### config.mk
export PLATFORM = ihp-sg13g2
export DESIGN_NAME = pc_sn_seq_ctrl
export DESIGN_NICKNAME = d
export VERILOG_FILES = /design/src/rtl/pc_sn_seq_ctrl.sv
export SDC_FILE = /design/constraint.sdc
export NUM_CORES = 1
export LEC_CHECK = 0
export BUFFER_PORTS_ARGS = -buffer_cell sg13g2_buf_2
export CAP_MARGIN = 20
export CORE_MARGIN = 20
export CORE_UTILIZATION = 55
export DETAILED_ROUTE_END_ITERATION = 10
export GPL_TIMING_DRIVEN = 0
export PLACE_DENSITY = 0.82
export SLEW_MARGIN = 0
export SYNTH_ARGS = -nofsm -noshare
export SYNTH_HDL_FRONTEND = slang
export SYNTH_HIERARCHICAL = 1
export SYNTH_SLANG_ARGS = --single-unit
export TNS_END_PERCENT = 30
### constraint.sdc
create_clock -name clk -period 3.9 [get_ports clk]
set_input_delay 0.39 -clock clk [delete_from_list [all_inputs] [get_ports clk]]
set_output_delay 0.39 -clock clk [all_outputs]
set_load 0.01 [all_outputs]
### src/rtl/pc_sn_seq_ctrl.sv
// Sequential popcount: one 15:4 sorting-network slice walks an operand.
// Ports: clk, rst_n, clear, in_valid/in_ready/in_data, out_valid/out_ready/out_count, busy.

module pc_sn_15_4 (
  input  logic [14:0] bits,
  output logic [3:0]  count
);

  // Odd-even transposition sort pushes all ones to the low end,
  // turning the input into a thermometer code of its popcount.
  function automatic logic [3:0] sn_count(input logic [14:0] b);
    logic [14:0] s;
    logic        hi;
    logic        lo;
    logic [3:0]  c;
    s = b;
    for (int st = 0; st < 15; st++) begin
      for (int i = st % 2; i < 14; i += 2) begin
        hi     = s[i] | s[i+1];
        lo     = s[i] & s[i+1];
        s[i]   = hi;
        s[i+1] = lo;
      end
    end
    c = 4'd0;
    for (int k = 0; k < 15; k++) begin
      if (s[k]) c = 4'(k + 1);
    end
    return c;
  endfunction

  assign count = sn_count(bits);

endmodule

module pc_sn_seq_ctrl #(
  parameter  int SLICES = 4,
  localparam int IN_W   = 15 * SLICES,
  localparam int CW     = $clog2(IN_W + 1)
) (
  input  logic            clk,
  input  logic            rst_n,
  input  logic            clear,
  input  logic            in_valid,
  output logic            in_ready,
  input  logic [IN_W-1:0] in_data,
  output logic            out_valid,
  input  logic            out_ready,
  output logic [CW-1:0]   out_count,
  output logic            busy
);

  localparam int IW = (SLICES > 1) ? $clog2(SLICES) : 1;

  typedef enum logic [1:0] {
    IDLE,
    RUN,
    DONE
  } state_t;

  state_t          state;
  logic [IW-1:0]   idx;
  logic [CW-1:0]   acc;
  logic [IN_W-1:0] opnd;
  logic [14:0]     slice;
  logic [3:0]      cnt;
  logic [CW-1:0]   cnt_ext;
  logic            last;
  logic            accept;

  assign slice   = opnd[15*idx +: 15];
  assign cnt_ext = {{(CW-4){1'b0}}, cnt};
  assign last    = (idx == IW'(SLICES - 1));

  assign in_ready = (state == IDLE) |
                    ((state == DONE) & out_ready & ~clear);
  assign accept   = in_valid & in_ready & ~clear;

  assign out_count = acc;

  pc_sn_15_4 u_slice (
    .bits  (slice),
    .count (cnt)
  );

  always_ff @(posedge clk or negedge rst_n) begin
    if (!rst_n) begin
      state     <= IDLE;
      idx       <= '0;
      acc       <= '0;
      opnd      <= '0;
      out_valid <= 1'b0;
      busy      <= 1'b0;
    end else if (clear) begin
      state     <= IDLE;
      idx       <= '0;
      acc       <= '0;
      out_valid <= 1'b0;
      busy      <= 1'b0;
    end else if (accept) begin
      // Also covers DONE: result taken and next operand loaded together.
      opnd      <= in_data;
      idx       <= '0;
      acc       <= '0;
      state     <= RUN;
      out_valid <= 1'b0;
      busy      <= 1'b1;
    end else begin
      unique case (state)
        IDLE: ;
        RUN: begin
          acc <= acc + cnt_ext;
          if (last) begin
            idx       <= '0;
            state     <= DONE;
            out_valid <= 1'b1;
            busy      <= 1'b0;
          end else begin
            idx <= idx + 1'b1;
          end
        end
        DONE: begin
          if (out_ready) begin
            state     <= IDLE;
            out_valid <= 1'b0;
          end
        end
        default: begin
          state     <= IDLE;
          out_valid <= 1'b0;
          busy      <= 1'b0;
        end
      endcase
    end
  end

endmodule

==> run_results.csv <==
group,metric,value,unit
placement,gp_routability_congestion,0.542,
critical_path,crit_type,"reg -> reg",
clock_network,clk_transition_reported_paths,0.03,ns
logic_synthesis,synthesis.instances,518,
power_and_ir_drop,seq_power_share,42.6,%
clock_network,number_of_buffers_created_by_cts,17,
logic_synthesis,synthFlopType,"sg13g2_dfrbpq_1",
sta,relSlewSlack,87.4,%
grt,grt_pass1_vias,4574,
clock_network,root_buffer,"sg13g2_buf_4",
sta,setup_viol,0,
sta,final_period_utilization,97.7,%
sta,timing.clock.skew,0.00946,ns
critical_path,timing.critical_path.max_delay_family,"simple AND/OR/NAND/NOR gates",
sta,drv_slew,0,
detailed_routing,detail-route-antenna-nets,0,
power_and_ir_drop,comb_power_share,39.0,%
sta,fanout_violations,1,
detailed_routing,metal2Wirelength,11.0,mm
critical_path,critical_path.slowest_cell,"sg13g2_mux4_1",
detailed_routing,routedWlPerCell,29.7,µm
detailed_routing,routed-wl-metal3,8.51,mm
detailed_routing,route.final.wire_length,20.4,mm
critical_path,data_arrival_time_at_the_worst_slack_endpoint,4.03,ns
detailed_routing,remaining_drc_errors,0,
sta,finalHoldWorstSlack,0.228,ns
logic_synthesis,cell_area_after_technology_mapping,0.00906,mm²
layout,final_design_area_no_fill,0.0109,mm²
logic_synthesis,ys_warn_count,4,
critical_path,critical_path.startpoint_type,"flip-flop",
outcome,status,"finished with violations",
power_and_ir_drop,intPower,1.97,mW
layout,final_layout_size_suffix_gt1_share,23.0,%
power_and_ir_drop,power.density,261,mW/mm²
clock_network,postCtsHoldBufs,0,
power_and_ir_drop,totalPowerFinal,2.84,mW
sta,fmax,0.263,GHz
critical_path,path_buf_inv,8,
detailed_routing,via_count,4717,
logic_synthesis,synth.net_count,583,
logic_synthesis,yosysTopAreaCell,"sg13g2_dfrbpq_1",
placement,io_buffer_count,73,
grt,total_routing_usage_reported_by_global_routing,9.10,%
outcome,violated_checks,"fanout limit",
placement,half_perimeter_wire_length_of_the_detailed_placement_result,14.8,mm
sta,layout_setup_ws,0.0915,ns
logic_synthesis,top_area_cells_in_the_synthesized_netlist,"sg13g2_dfrbpq_1 38%, sg13g2_mux2_1 12%, sg13g2_mux4_1 6.3%",
grt,grt-ovfl-total,0,
grt,antenna_found_initial,0,
layout,final_cell_count_no_fill,686,
placement,postPlaceCellArea,0.00993,mm²
hold_path,worstHoldPathType,"in -> reg",
sta,tns,0,ns
floorplan,chipHeight,168,µm
floorplan,die_width,168,µm
floorplan,tapCellCount,0,
critical_path,cpPeakStageDelay,0.31,ns
floorplan,design.portCount,74,
logic_synthesis,synth_commonest_cells,"71 x sg13g2_dfrbpq_1, 61 x sg13g2_mux2_1, 47 x sg13g2_o21ai_1, 46 x sg13g2_nand2_1, 37 x sg13g2_nor2_1",
clock_network,ctsHtreeMaxLevel,4,
power_and_ir_drop,sw_frac_of_total,30.6,%
clock_network,clock_sinks,71,
power_and_ir_drop,power.net_switching,0.871,mW
placement,dpl.cell_count,620,
layout,final_core_density,68.3,%
logic_synthesis,synth_seq_cells,71,
floorplan,die-area,0.0283,mm²
clock_network,ctsLongestPathBuffers,2,
detailed_routing,drtPass1Iterations,5,
grt,grt_first_pass_wirelength,29.7,mm
detailed_routing,routed-wl-metal4,906,µm
detailed_routing,drt-vias-per-instance,6.88,
clock_network,worst_skew_pair.late_latency,0.33,ns
power_and_ir_drop,power.ir.vdd_worst,0.00594,V
critical_path,cp-end-kind,"flip-flop",
critical_path,critPathRequiredTime,4.12,ns
sta,timing.final.hold_violations,0,
logic_synthesis,post-synth-top-count-cell,"sg13g2_dfrbpq_1",
job,cap_violations,0,
sta,timing.final.crit_period,3.81,ns
power_and_ir_drop,power.clock.fraction,18.3,%
detailed_routing,drt-initial-drc-count,369,
critical_path,path_max_fanout,8,
floorplan,starting_density_of_the_core,56.7,%
floorplan,core_area,0.0160,mm²
layout,antenna_cells,0,
grt,grt_start_max_net_pins,17,
power_and_ir_drop,leakagePower,410,nW
logic_synthesis,synthDistinctLibCells,37,
logic_synthesis,synth_largest_type_area_fraction,38.4,%
layout,area.growth.synth_to_final,20.5,%
logic_synthesis,synth-seq-area-share,38.4,%
floorplan,rows,33,
placement,worst_slack_after_detailed_placement,-0.960,ns
clock_network,tritoncts_clock_tree,"built",
sta,worstMarginPinSlew,0.315,ns
logic_synthesis,synth.avg_cell_area,17.5,µm²
layout,nNetsFinal,744,
worst paths after layout:
kind | start | to | slack [ns] | cells past startpoint
max | idx[0] | out_count[5] | 0.09 | 26
min | clear | out_count[2] | 0.23 | 2
max reg2reg | idx[0] | out_count[5] | 0.09 | 26
min reg2reg | opnd[16] | opnd[16] | 0.32 | 1
max in group asynchronous | rst_n | opnd[48] | 2.70 | 5
min in group asynchronous | rst_n | out_count[5] | 0.44 | 2
power groups by stage:
stage	combinational, mW	sequential [mW]	clock [mW]
finish	1.11	1.21	0.522
global route	1.19	1.22	0.561
CTS	0.984	1.21	0.526
detailed placement	0.943	1.22	0
global placement	0.896	1.21	0
floorplan	0.736	1.20	0
layout make-up:
class / instances / area (µm²)
fill: 703 / 5070
timing repair buffer: 143 / 1340
clock buffer: 17 / 392
inverter: 6 / 32.7
multi-input combinational: 416 / 5090
buffer: 24 / 537
clock inverter: 9 / 49.0
sequential: 71 / 3480
kinds of logic (layout without fill, tap and decap cells):
logic type      Yosys count  after routing  synth area share [%]
buf+inv                  31            199                  6.25
flops                    71             71                  38.4
simple gates            186            186                  18.2
xor+xnor                 12             12                  1.92
compound gates          142            142                  16.8
mux                      76             76                  18.5
routing by layer:
metal   share of wire [%]  GRT usage, %  vias to the layer above
Metal4                4.4        0.0322                        2
Metal5              0.088             0                        -
Metal2                 54          24.4                     2196
Metal1                  -             -                     2330
Metal3                 42          13.3                      189
repair_timing:
| action | in CTS | in global routing |
|---|---|---|
| pin swaps | 11 | 30 |
| setup buffers | 11 | 30 |
| resized for setup | 12 | 33 |
| setup endpoints to repair | 6 | 5 |
sequential cells by signal, indices dropped and copies added, names as in the netlist:
register,count
out_count,6
state,2
opnd,60
busy,1
idx,2
cell usage in the layout (no fill, tap or decap), types with 2 or more instances in the layout:
master	count
sg13g2_nor3_1	8
sg13g2_nand2_1	44
sg13g2_nand3b_1	4
sg13g2_buf_1	55
sg13g2_nand2_2	4
sg13g2_xnor2_1	6
sg13g2_xor2_1	6
sg13g2_nor4_2	3
sg13g2_buf_2	86
sg13g2_or2_1	7
sg13g2_buf_16	8
sg13g2_nand3_1	27
sg13g2_nand2b_1	8
sg13g2_a221oi_1	21
sg13g2_a21oi_2	6
sg13g2_mux4_1	15
sg13g2_buf_4	11
sg13g2_and2_1	13
sg13g2_nand4_1	8
sg13g2_nand2b_2	2
sg13g2_o21ai_1	47
sg13g2_nor2_2	5
sg13g2_and3_1	4
sg13g2_mux2_1	61
sg13g2_buf_8	24
sg13g2_inv_1	15
sg13g2_a21oi_1	33
sg13g2_dfrbpq_1	71
sg13g2_nor2b_2	2
sg13g2_a22oi_1	15
sg13g2_nor3_2	3
sg13g2_a21o_1	19
sg13g2_nor2_1	35
sg13g2_nor2b_1	5
No activity file was read; power rests on OpenSTA's default activity.
